===== config.mk =====
export PLATFORM = asap7
export DESIGN_NAME = sipo_2to8_flat
export DESIGN_NICKNAME = d
export VERILOG_FILES = /design/src/rtl/valid_ready_std_if.sv /design/src/rtl/sipo_2to8.sv /design/src/flat_wrapper.sv
export SDC_FILE = /design/constraint.sdc
export NUM_CORES = 1
export LEC_CHECK = 0
export ABC_AREA = 1
export BUFFER_PORTS_ARGS = -buffer_cell BUFx2_ASAP7_75t_R
export CORE_ASPECT_RATIO = 1.25
export CORE_MARGIN = 1
export CORE_UTILIZATION = 25
export CORNER = BC
export DETAILED_ROUTE_END_ITERATION = 10
export GPL_ROUTABILITY_DRIVEN = 0
export HOLD_SLACK_MARGIN = 6.0
export PLACE_DENSITY = 0.46
export REMOVE_ABC_BUFFERS = 1
export SYNTH_ARGS = -nofsm -noshare
export SYNTH_HDL_FRONTEND = slang
export SYNTH_SLANG_ARGS = --single-unit
export TNS_END_PERCENT = 30

===== constraint.sdc =====
# times in ps, capacitances in fF
create_clock -name clk -period 160 [get_ports clk]
set_input_delay 32 -clock clk [delete_from_list [all_inputs] [get_ports clk]]
set_output_delay 32 -clock clk [all_outputs]
set_load 2 [all_outputs]

===== src/rtl/valid_ready_std_if.sv =====
`default_nettype none
// ============================================================================
// Module   : valid_ready_std_if
// Purpose  : Generic valid/ready stream bundle with a parameterised payload.
// Modports : master / out - source side (drives data, valid; samples ready)
//            slave  / in  - sink side   (samples data, valid; drives ready)
// Revision : 1.0 - initial release
// ============================================================================
interface valid_ready_std_if #(
  parameter int DATAWIDTH = 8
);
  logic [DATAWIDTH-1:0] data;
  logic                 valid;
  logic                 ready;

  modport master (output data, output valid, input  ready);
  modport slave  (input  data, input  valid, output ready);
  modport out    (output data, output valid, input  ready);
  modport in     (input  data, input  valid, output ready);
endinterface
`default_nettype wire


===== src/rtl/sipo_2to8.sv =====
`default_nettype none
// ============================================================================
// Module   : sipo_2to8
// Purpose  : Reassembles consecutive IN_W-bit valid/ready beats into OUT_W-bit
//            words and presents them on a valid/ready output with one holding
//            register, sustaining one beat per cycle.
// Ports    : clk   - clock, rising edge
//            rst_n - asynchronous active-low reset (synchronous release)
//            din   - narrow input stream  (valid_ready_std_if, modport in)
//            dout  - word output stream   (valid_ready_std_if, modport out)
// Options  : SIPO_LSB_FIRST_EN - when defined, beat k lands in bits
//            [k*IN_W +: IN_W]; otherwise beats are MSB-first.
// Revision : 1.0 - initial release
// ============================================================================
module sipo_2to8 #(
  parameter int IN_W  = 2,
  parameter int OUT_W = 8
) (
  input  wire             clk,
  input  wire             rst_n,
  valid_ready_std_if.in   din,
  valid_ready_std_if.out  dout
);

  localparam int BEATS = OUT_W / IN_W;
  localparam int CW    = (BEATS > 1) ? $clog2(BEATS) : 1;
  localparam logic [CW-1:0] C_LAST = CW'(BEATS - 1);

  // Only the OUT_W-IN_W bits that survive into the next word are stored;
  // the final beat is merged straight into the output register.
  logic [CW-1:0]         r_cnt;
  logic [OUT_W-IN_W-1:0] r_acc;
  logic [OUT_W-1:0]      r_dout_data;
  logic                  r_dout_valid;

  logic                  w_last;
  logic                  w_ready;
  logic                  w_in_xfer;
  logic                  w_out_xfer;
  logic [OUT_W-1:0]      w_word;
  logic [OUT_W-IN_W-1:0] w_acc_next;

  assign w_last = (r_cnt == C_LAST);

  // Non-last beats never stall; the last beat needs a free or draining
  // holding register. dout.ready -> din.ready is the only comb path.
  assign w_ready    = ~w_last | ~r_dout_valid | dout.ready;
  assign w_in_xfer  = din.valid & w_ready;
  assign w_out_xfer = r_dout_valid & dout.ready;

`ifdef SIPO_LSB_FIRST_EN
  // Shift right; the newest beat enters at the top.
  assign w_word     = {din.data, r_acc};
  assign w_acc_next = w_word[OUT_W-1:IN_W];
`else
  // Shift left; the newest beat enters at the bottom.
  assign w_word     = {r_acc, din.data};
  assign w_acc_next = w_word[OUT_W-IN_W-1:0];
`endif

  always_ff @(posedge clk or negedge rst_n) begin
    if (!rst_n) begin
      r_cnt        <= '0;
      r_acc        <= '0;
      r_dout_data  <= '0;
      r_dout_valid <= 1'b0;
    end else begin
      if (w_in_xfer) begin
        r_acc <= w_acc_next;
        r_cnt <= w_last ? '0 : r_cnt + CW'(1);
      end
      // A new word on the draining edge keeps valid high for back-to-back words.
      if (w_in_xfer && w_last) begin
        r_dout_data  <= w_word;
        r_dout_valid <= 1'b1;
      end else if (w_out_xfer) begin
        r_dout_valid <= 1'b0;
      end
    end
  end

  assign din.ready  = w_ready;
  assign dout.data  = r_dout_data;
  assign dout.valid = r_dout_valid;

endmodule
`default_nettype wire


===== src/flat_wrapper.sv =====
// flat-port wrapper written by rule: the top's interface ports become plain ports
module sipo_2to8_flat 
#(
  parameter int IN_W  = 2,
  parameter int OUT_W = 8
)
  (clk, rst_n, din_data, din_valid, din_ready, dout_data, dout_valid, dout_ready);
  valid_ready_std_if #(.DATAWIDTH(IN_W)) din_i ();
  valid_ready_std_if #(.DATAWIDTH(OUT_W)) dout_i ();
  input  wire clk;
  input  wire rst_n;
  input wire logic [$bits(din_i.data)-1:0] din_data;
  input wire logic [$bits(din_i.valid)-1:0] din_valid;
  output wire logic [$bits(din_i.ready)-1:0] din_ready;
  output wire logic [$bits(dout_i.data)-1:0] dout_data;
  output wire logic [$bits(dout_i.valid)-1:0] dout_valid;
  input wire logic [$bits(dout_i.ready)-1:0] dout_ready;
  assign din_i.data = din_data;
  assign din_i.valid = din_valid;
  assign din_ready = din_i.ready;
  assign dout_data = dout_i.data;
  assign dout_valid = dout_i.valid;
  assign dout_i.ready = dout_ready;
  sipo_2to8 #(.IN_W(IN_W), .OUT_W(OUT_W)) u_core (.clk(clk), .rst_n(rst_n), .din(din_i), .dout(dout_i));
endmodule

==> flow_summary.toml, run 1 <==
[power_and_ir_drop]
power.density_cell_area_nw_per_um2 = 41100
power.total_uw = 699
max-vdd-ir-drop_mv = 3.96
static-leakage-power_uw = 0.00751

[setup_path]
timing.critical_path.required_ps = 128
crit_path_start_kind = "flop"
cp.arrival_ps = 124
reg2regPathDepth = 6
r2r-end = "u_core.r_acc[4]"
cp_slowest_stage_delay_ps = 53
worst-r2r-setup-slack_ps = 6
timing.critical_path.fanout_max = 2
worst_path_most_repeated_cell = "BUFx3_ASAP7_75t_R"
worst-setup-path-type = "flop to primary output"
timing.critical_path.to_type = "primary output"
r2r_start = "u_core.dout.valid"
crit_path_cell_trace = "BUFx3 -> INVx2 -> BUFx3"
critical-path-slowest-cell = "DFFASRHQNx1_ASAP7_75t_R"

[hold_path]
hold_path_depth = 3
timing.hold.worst_endpoint = "u_core.dout.data[0]"
min-delay-path-class = "primary input to flop"
min_from = "din_data[0]"

[synthesis]
yosys_warning_count = 1
ys_ff_latch = 17
postSynthCellCount = 86
synth_sequential_area_ratio = 0.506
mappedNetlistArea_um2 = 12.7
synth.lib_cells_used.distinct = 15
synthesis.area_per_instance_um2 = 0.148

[timing]
grt_setup_unrepaired = "false"
final_min_period_over_clock_period = 0.976
timing_worst_slew_pin_value_ps = 56.7
final_period_minus_worst_setup_slack_ps = 156
timing.final.max_slew_violations = 0
timing.clock.skew_ps = 1.85
number_of_hold_slack_violations_in_the_final_timing_report = 0
finalSetupViolations = 0
setup_total_negative_slack_ps = 0
max_freq_mhz = 6400
maxSlewHeadroom = 0.823

[placed_design]
post-place-cells = 176
port_buffers = 15
dp_hpwl_um = 153

[grt]
grtUsageTotal = 0.0340
grt_max_degree = 18
grt_remaining_overflow = 0
first_global_vias = 768
global_route_wire_length_before_repair_um = 347

[finish]
n_antenna_cell = 0
final_core_util = 0.344
final_cell_mix = "NAND2x1_ASAP7_75t_R (29), BUFx2_ASAP7_75t_R (19), INVx1_ASAP7_75t_R (17), DFFASRHQNx1_ASAP7_75t_R (17), TIEHIx1_ASAP7_75t_R (17)"
areaGrowthSynthToFinish_pct = 33.8
layout-drive-gt1-share = 0.294
final.fill_count = 265
instances_no_fill = 184
final_net_count = 133
most_common_cell_after_layout_fill_and_taps_aside = "NAND2x1_ASAP7_75t_R"

[die]
die_y_um = 9.98
io_pins = 16
std_cell_rows = 29
start_util = 0.257
floorplan.core_area_um2 = 49.5
dieWidth_um = 8.38
fp.dieArea_um2 = 83.6

[cts]
clk_pin_slew_ps = 21
root_buffer_cell = "BUFx2_ASAP7_75t_R"
clock_latency_ps = 32
cts-htree-levels = 1
clock-sinks = 17
number_of_buffers_on_the_longest_clock_path = 2
tritoncts_clock_tree = "done"
cts-buffers-inserted = 3

[route]
route.detailed.drc = 0
drt-wirelength-per-cell_um = 1.10
detail_route.first_pass.iterations = 2
routed_wirelength_um = 203
ant_nets = 0
route.detailed.vias_per_inst = 4.08
drt_first_iter_violations = 20
dr_total_vias = 751

[outcome]
run_status = "complete, no violations"

[job]
max_cap_viol_count = 0
==> cell type report <==
| class | count | area (um^2) | share of cell area |
|---|---|---|---|
| sequential | 17 | 6.44 | 0.378 |
| tap | 58 | 1.69 | 0.0993 |
| tie | 17 | 0.744 | 0.0437 |
| clock buffer | 4 | 0.292 | 0.0171 |
| inverter | 19 | 0.860 | 0.0505 |
| timing repair buffer | 21 | 1.76 | 0.104 |
| multi-input combinational | 48 | 5.23 | 0.307 |
==> worst max-delay path by stage <==
stage,startpoint,to,slack (ps),depth (start not counted)
after global routing,u_core.r_cnt[1],din_ready,0.06,3
after detailed placement,u_core.dout.valid,u_core.r_acc[4],11,5
after global placement,u_core.dout.valid,u_core.r_acc[5],13,5
after floorplan,u_core.dout.valid,u_core.r_cnt[0],-16,3
final,u_core.dout.valid,dout_valid,4,3
after CTS,u_core.r_cnt[0],din_ready,3,3
==> where the power goes <==
group          switching [uW]  internal [uW]  total, uW  leakage (uW)
clock                    49.8           33.4       83.2      0.000174
sequential               35.8            232        268       0.00192
combinational             199            149        348       0.00542
total                     285            414        699       0.00751
==> cells in the mapped netlist <==
library cell | n | area share
INVx1_ASAP7_75t_R | 17 | 0.058
TIEHIx1_ASAP7_75t_R | 1 | 0.0034
INVx2_ASAP7_75t_R | 2 | 0.0092
AO21x1_ASAP7_75t_R | 2 | 0.014
BUFx6f_ASAP7_75t_R | 1 | 0.011
OAI21x1_ASAP7_75t_R | 6 | 0.055
DFFASRHQNx1_ASAP7_75t_R | 17 | 0.51
NAND2x2_ASAP7_75t_R | 4 | 0.046
AND2x2_ASAP7_75t_R | 1 | 0.0069
NOR2x2_ASAP7_75t_R | 2 | 0.023
NAND3x2_ASAP7_75t_R | 1 | 0.023
AOI21x1_ASAP7_75t_R | 1 | 0.0092
XOR2x2_ASAP7_75t_R | 1 | 0.013
NAND2x1_ASAP7_75t_R | 29 | 0.20
NOR3x2_ASAP7_75t_R | 1 | 0.023
==> worst max-delay path: cells and delay by family (launching register included) <==
kind,cells,cell delay (ps)
flip-flops,1,53
buffers and inverters,3,39
==> state kept, by name (all words and copies together), names as in the netlist <==
register and flops:
u_core.dout.data 8, u_core.r_cnt 2, u_core.dout.valid 1, u_core.r_acc 6
==> routing by layer <==
layer | routed length, um | track usage | part of all wire
M5 | 8 | 0.0174 | 0.039
M3 | 103 | 0.0686 | 0.51
M4 | 10 | 0.0117 | 0.049
M2 | 80 | 0.0688 | 0.39
M7 | 0 | 0 | 0
M6 | 0 | 0 | 0
==> timing repair <==
item / CTS / global route
setup endpoints to repair: 1 / 3
hold buffers: 1 / 0
endpoints found under the hold margin: 17 / 0
gates resized for setup: 0 / 2
setup buffers: 3 / 0
pin swaps: 1 / 0
==> per-stage QoR <==
step / worst slack [ps] / cell area (um^2) / hold slack, ps
after floorplan: -15.5 / 13.3 / 15.1
after CTS: 2.85 / 17.0 / 11.8
after global placement: 13.1 / 16.2 / 38.1
after detailed placement: 11.1 / 16.2 / 38.0
after global routing: 0.0631 / 17.0 / 12.2
final: 3.76 / 17.0 / 12.4
==> cells by family after synthesis <==
group | share of synthesized area
simple gates | 0.321
buf+inv | 0.0790
flops | 0.506
compound gates | 0.0779
xor+xnor | 0.0126
other cells | 0.00344
Power figures use the tool's default switching activity.
==> run 2, diff against run 1 <==
==> constraint.sdc (replaced) <==
# times in ps, capacitances in fF
create_clock -name clk -period 170 [get_ports clk]
set_input_delay 34 -clock clk [delete_from_list [all_inputs] [get_ports clk]]
set_output_delay 34 -clock clk [all_outputs]
set_load 2 [all_outputs]
==> run 2 against run 1 <==
Clock power shrank 5.0%. First-iteration DRC count shrank 50%. Non-clock buffer count shrank 1. Critical path depth is the same. Count of clock-buffer cells in the layout is the same. Clock skew shrank 0.13 ps. Critical endpoint is now din_ready.
==> flow_summary.toml, run 2 (synthesis results as in run 1) <==
[route]
drt-wirelength-per-cell_um = 1.07
route.detailed.vias_per_inst = 4.17
drt_first_iter_violations = 10
routed_wirelength_um = 196
dr_total_vias = 763
detail_route.first_pass.iterations = 2
wl_m4_um = 10
m3RoutedLength_um = 96
route.detailed.drc = 0
ant_nets = 0
m2Wirelength_um = 75

[setup_path]
worst-setup-path-type = "flop to primary output"
cp.arrival_ps = 126
crit_path_start_kind = "flop"
timing.critical_path.required_ps = 136
cp_slowest_stage_delay_ps = 53
critical-path-slowest-cell = "DFFASRHQNx1_ASAP7_75t_R"
critPathTopFamily = "flip-flops"
timing.critical_path.fanout_max = 4
crit_path_cell_trace = "NOR2x2 -> NAND2x1 -> BUFx2"
cp.buffers_inverters = 1
timing.critical_path.to_type = "primary output"

[grt]
first_global_vias = 800
grt_remaining_overflow = 0
grt_max_degree = 18
global_route_wire_length_before_repair_um = 345
grtUsageTotal = 0.0339

[timing]
grt_setup_unrepaired = "false"
timing.clock.skew_ps = 1.72
max_freq_mhz = 6240
number_of_hold_slack_violations_in_the_final_timing_report = 0
finalSetupViolations = 0
timing_worst_slew_pin_value_ps = 56.0
maxSlewHeadroom = 0.825
final_min_period_over_clock_period = 0.943
worst_hold_slack_ps = 14.1
timing.final.max_slew_violations = 0
final_period_minus_worst_setup_slack_ps = 160

[outcome]
run_status = "complete, no violations"

[hold_path]
min-delay-path-class = "primary input to flop"

[placed_design]
dp_hpwl_um = 152
port_buffers = 15

[finish]
multiInputGateArea_um2 = 5.23
seqCellArea_um2 = 6.44
largest_reg_flops = 8
final_cell_mix = "NAND2x1_ASAP7_75t_R (29), BUFx2_ASAP7_75t_R (20), INVx1_ASAP7_75t_R (17), DFFASRHQNx1_ASAP7_75t_R (17), TIEHIx1_ASAP7_75t_R (17)"
final.fill_count = 257
n_antenna_cell = 0
layout-drive-gt1-share = 0.288
final_core_util = 0.340
areaGrowthSynthToFinish_pct = 32.3
most_common_cell_after_layout_fill_and_taps_aside = "NAND2x1_ASAP7_75t_R"
final_net_count = 132

[die]
fp.dieArea_um2 = 83.6
floorplan.core_area_um2 = 49.5
die_y_um = 9.98
start_util = 0.257
io_pins = 16
dieWidth_um = 8.38
std_cell_rows = 29

[cts]
tritoncts_clock_tree = "done"
root_buffer_cell = "BUFx2_ASAP7_75t_R"
cts-buffers-inserted = 3
cts-htree-levels = 1
clock-sinks = 17
number_of_buffers_on_the_longest_clock_path = 2
clock_latency_ps = 32
clk_pin_slew_ps = 21

[job]
max_cap_viol_count = 0

[power_and_ir_drop]
power.density_cell_area_nw_per_um2 = 38200
static-leakage-power_uw = 0.00731
max-vdd-ir-drop_mv = 3.76
[run 2: changes by cell type in the layout (fill, tap and decap cells not counted), sizes merged]
cell,delta
BUF,-1
[run 2: per-layer routing]
metal,global-route usage,vias to the layer above,part of all wire
M5,0.0241,0,0.071
M4,0.0117,17,0.051
M3,0.0641,24,0.49
M2,0.0678,416,0.38
M1,-,306,-
M7,0,-,0
M6,0,0,0
[run 2: final cells by class]
type,count,share of cell area
multi-input combinational,48,0.311
sequential,17,0.383
timing repair buffer,20,0.0935
clock buffer,4,0.0173
tap,58,0.100
inverter,19,0.0511
tie,17,0.0442
[run 2: metrics by stage]
stage / setup WS (ps) / TNS (ps) / std cells / cell area, um^2 / total power [uW]
after floorplan: -5.54 / -5.54 / 101 / 13.3 / 488
after global placement: 23.7 / 0 / 175 / 16.2 / 557
after detailed placement: 22.4 / 0 / 175 / 16.2 / 559
after CTS: 1.48 / 0 / 180 / 16.6 / 638
after global routing: 4.54 / 0 / 183 / 16.8 / 672
final: 9.74 / 0 / 183 / 16.8 / 643
[run 2: where the power goes]
part	switching (uW)	internal [uW]	total [uW]
combinational	183	127	310
sequential	34.7	219	253
clock	47.5	31.5	79.0
total	265	378	643
[run 2: path summary, 6_finish.rpt]
kind / end / from / slack [ps] / cells past startpoint
setup / recovery: din_ready / u_core.dout.valid / 10 / 3
hold / removal: u_core.dout.data[0] / din_data[0] / 14 / 3
setup reg to reg: u_core.r_acc[3] / u_core.r_cnt[1] / 12 / 6
hold reg to reg: u_core.r_acc[0] / u_core.r_acc[0] / 38 / 1
max in group asynchronous: u_core.r_cnt[0] / rst_n / 141 / 2
min in group asynchronous: u_core.dout.data[4] / rst_n / 15 / 2
[run 2: what timing repair did]
item / 4_1_cts / 5_1_grt
setup buffers: 0 / 3
resized for setup: 0 / 0
endpoints found under the setup margin: 0 / 1
hold endpoints to repair: 15 / 0
hold buffers: 1 / 0
[run 2: worst reg2reg max path: cells and delay by family (launching register included)]
kind	cells	stage delay (ps)
AOI/OAI and AO/OA	2	29
and+or+nand+nor	2	23
buffers and inverters	2	43
DFF	1	51
==> run 3, diff against run 2 <==
--- a/config.mk
+++ b/config.mk
@@ -11,10 +11,10 @@
 export CORE_MARGIN = 1
 export CORE_UTILIZATION = 25
 export CORNER = BC
+export CTS_BUF_LIST = BUFx4_ASAP7_75t_R BUFx8_ASAP7_75t_R BUFx16f_ASAP7_75t_R
 export DETAILED_ROUTE_END_ITERATION = 10
 export GPL_ROUTABILITY_DRIVEN = 0
 export HOLD_SLACK_MARGIN = 6.0
-export PLACE_DENSITY = 0.46
 export REMOVE_ABC_BUFFERS = 1
 export SYNTH_ARGS = -nofsm -noshare
 export SYNTH_HDL_FRONTEND = slang
==> run 3 against run 2 <==
Non-clock buffer count increased by 1. First-iteration DRC count increased to 2.5 times the previous value. Clock skew decreased by 0.51 ps. Register-to-register slack about the same. Clock power increased by 32%. Total power increased by 6.5%. Global-route usage about the same. Flip-flop and latch count unchanged.
==> flow_summary.toml, run 3 (synthesis results as in run 1) <==
[outcome]
run_status = "complete, no violations"

[placed_design]
port_buffers = 15
dp_hpwl_um = 157
post-place-cells = 175
place_area_um2 = 16.2

[timing]
number_of_hold_slack_violations_in_the_final_timing_report = 0
final_period_minus_worst_setup_slack_ps = 166
timing.clock.skew_ps = 1.21
setup_total_negative_slack_ps = 0
max_freq_mhz = 6040
grt_setup_unrepaired = "false"
worst_hold_slack_ps = 11.1
timing_worst_slew_pin_value_ps = 58.1
final_min_period_over_clock_period = 0.974
maxSlewHeadroom = 0.818
timing.final.max_slew_violations = 0
finalSetupViolations = 0

[finish]
instances_no_fill = 184
final.fill_count = 249
final_cell_mix = "NAND2x1_ASAP7_75t_R (29), INVx1_ASAP7_75t_R (17), DFFASRHQNx1_ASAP7_75t_R (17), TIEHIx1_ASAP7_75t_R (17), BUFx2_ASAP7_75t_R (16)"
seqCellArea_um2 = 6.44
multiInputGateArea_um2 = 5.23
design_area_um2 = 17.0
areaGrowthSynthToFinish_pct = 33.9
final_net_count = 133
most_common_cell_after_layout_fill_and_taps_aside = "NAND2x1_ASAP7_75t_R"
n_antenna_cell = 0
largest_reg_flops = 8
layout-drive-gt1-share = 0.294

[setup_path]
worst-setup-path-type = "flop to primary output"
timing.critical_path.fanout_max = 4
startpoint = "u_core.dout.valid"
reg2regPathDepth = 6
timing.critical_path.to_type = "primary output"
r2r_start = "u_core.r_cnt[1]"
crit_end = "din_ready"
cp_slowest_stage_delay_ps = 49
crit_path_cell_trace = "NOR2x2 -> NAND2x1 -> BUFx2"
timing.critical_path.required_ps = 136
cp.buffers_inverters = 1
worst-r2r-setup-slack_ps = 13
r2r-end = "u_core.r_acc[5]"
critPathTopFamily = "flip-flops"
crit_path_start_kind = "flop"
critical-path-slowest-cell = "DFFASRHQNx1_ASAP7_75t_R"
cp.arrival_ps = 132
path_depth = 3

[route]
route.detailed.drc = 0
dr_total_vias = 750
maxUsedRoutingLayer = "M5"
m2Wirelength_um = 80
ant_nets = 0
route.detailed.vias_per_inst = 4.08
routed_wirelength_um = 203
detail_route.first_pass.iterations = 2
m3RoutedLength_um = 99
wl_m4_um = 14
drt-wirelength-per-cell_um = 1.10
drt_first_iter_violations = 25

[cts]
tritoncts_clock_tree = "done"
clock_latency_ps = 37
number_of_buffers_on_the_longest_clock_path = 2
root_buffer_cell = "BUFx4_ASAP7_75t_R"
cts-htree-levels = 1
clk_pin_slew_ps = 15
clock-sinks = 17
ctsResizeCount = 0
cts-buffers-inserted = 3

[die]
std_cell_rows = 29
fp.dieArea_um2 = 83.6
dieWidth_um = 8.38
start_util = 0.257
io_pins = 16
die_y_um = 9.98
floorplan.core_area_um2 = 49.5

[power_and_ir_drop]
power.density_cell_area_nw_per_um2 = 40100
max-vdd-ir-drop_mv = 4.27
static-leakage-power_uw = 0.00750

[job]
max_cap_viol_count = 0

[grt]
first_global_vias = 757
grt_remaining_overflow = 0
global_route_wire_length_before_repair_um = 343
grtUsageTotal = 0.0337
grt_max_degree = 18

[hold_path]
min-delay-path-class = "primary input to flop"
[run 3: cell types whose count changed in the layout (fill, tap and decap cells not counted), sizes merged]
cell	previous run	this run
BUF	24	25
[run 3: stage by stage]
stage	total power [uW]	util	setup slack (ps)
5_1_grt	713	0.345	0.0950
3_3_place_gp	557	0.328	21.1
6_report	684	0.345	4.37
2_1_floorplan	488	-	-5.54
3_5_place_dp	559	0.328	18.7
4_1_cts	677	0.341	0.500
[run 3: per-layer routing]
layer / global-route usage / vias up
M1: - / 308
M2: 0.0707 / 400
M3: 0.0625 / 32
M4: 0.0147 / 10
M5: 0.0185 / 0
M6: 0 / 0
M7: 0 / -
[run 3: worst min-delay path, stage by stage]
cell and delay [ps]:
BUFx2_ASAP7_75t_R 12, NAND2x1_ASAP7_75t_R 9, NAND2x1_ASAP7_75t_R 6
[run 3: power breakdown]
group	internal [uW]	total (uW)	switching (uW)
clock	56.2	104	47.4
combinational	140	328	188
sequential	220	253	33.3
[run 3: worst min path at each step]
stage                          startpoint                   to  slack, ps  cells past startpoint
final                         din_data[0]  u_core.dout.data[0]         11                      3
after global routing          din_data[1]      u_core.r_acc[1]         12                      3
after CTS                     din_data[0]  u_core.dout.data[0]         11                      3
after detailed placement  u_core.r_acc[1]      u_core.r_acc[1]         38                      1
after global placement    u_core.r_acc[2]      u_core.r_acc[2]         38                      1
after floorplan                     rst_n  u_core.dout.data[0]         17                      0
[run 3: layout make-up]
class                           instances  share of cell area
Multi-Input combinational cell         48               0.307
Tie cell                               17              0.0436
Timing Repair Buffer                   21              0.0975
Sequential cell                        17               0.378
Inverter                               19              0.0505
Tap cell                               58              0.0992
Clock buffer                            4              0.0240
[run 3: timing repair]
action	in CTS	in global routing
endpoints found under the hold margin	17	0
setup endpoints to repair	1	1
pin swaps	0	1
hold buffers	1	0
setup buffers	2	2
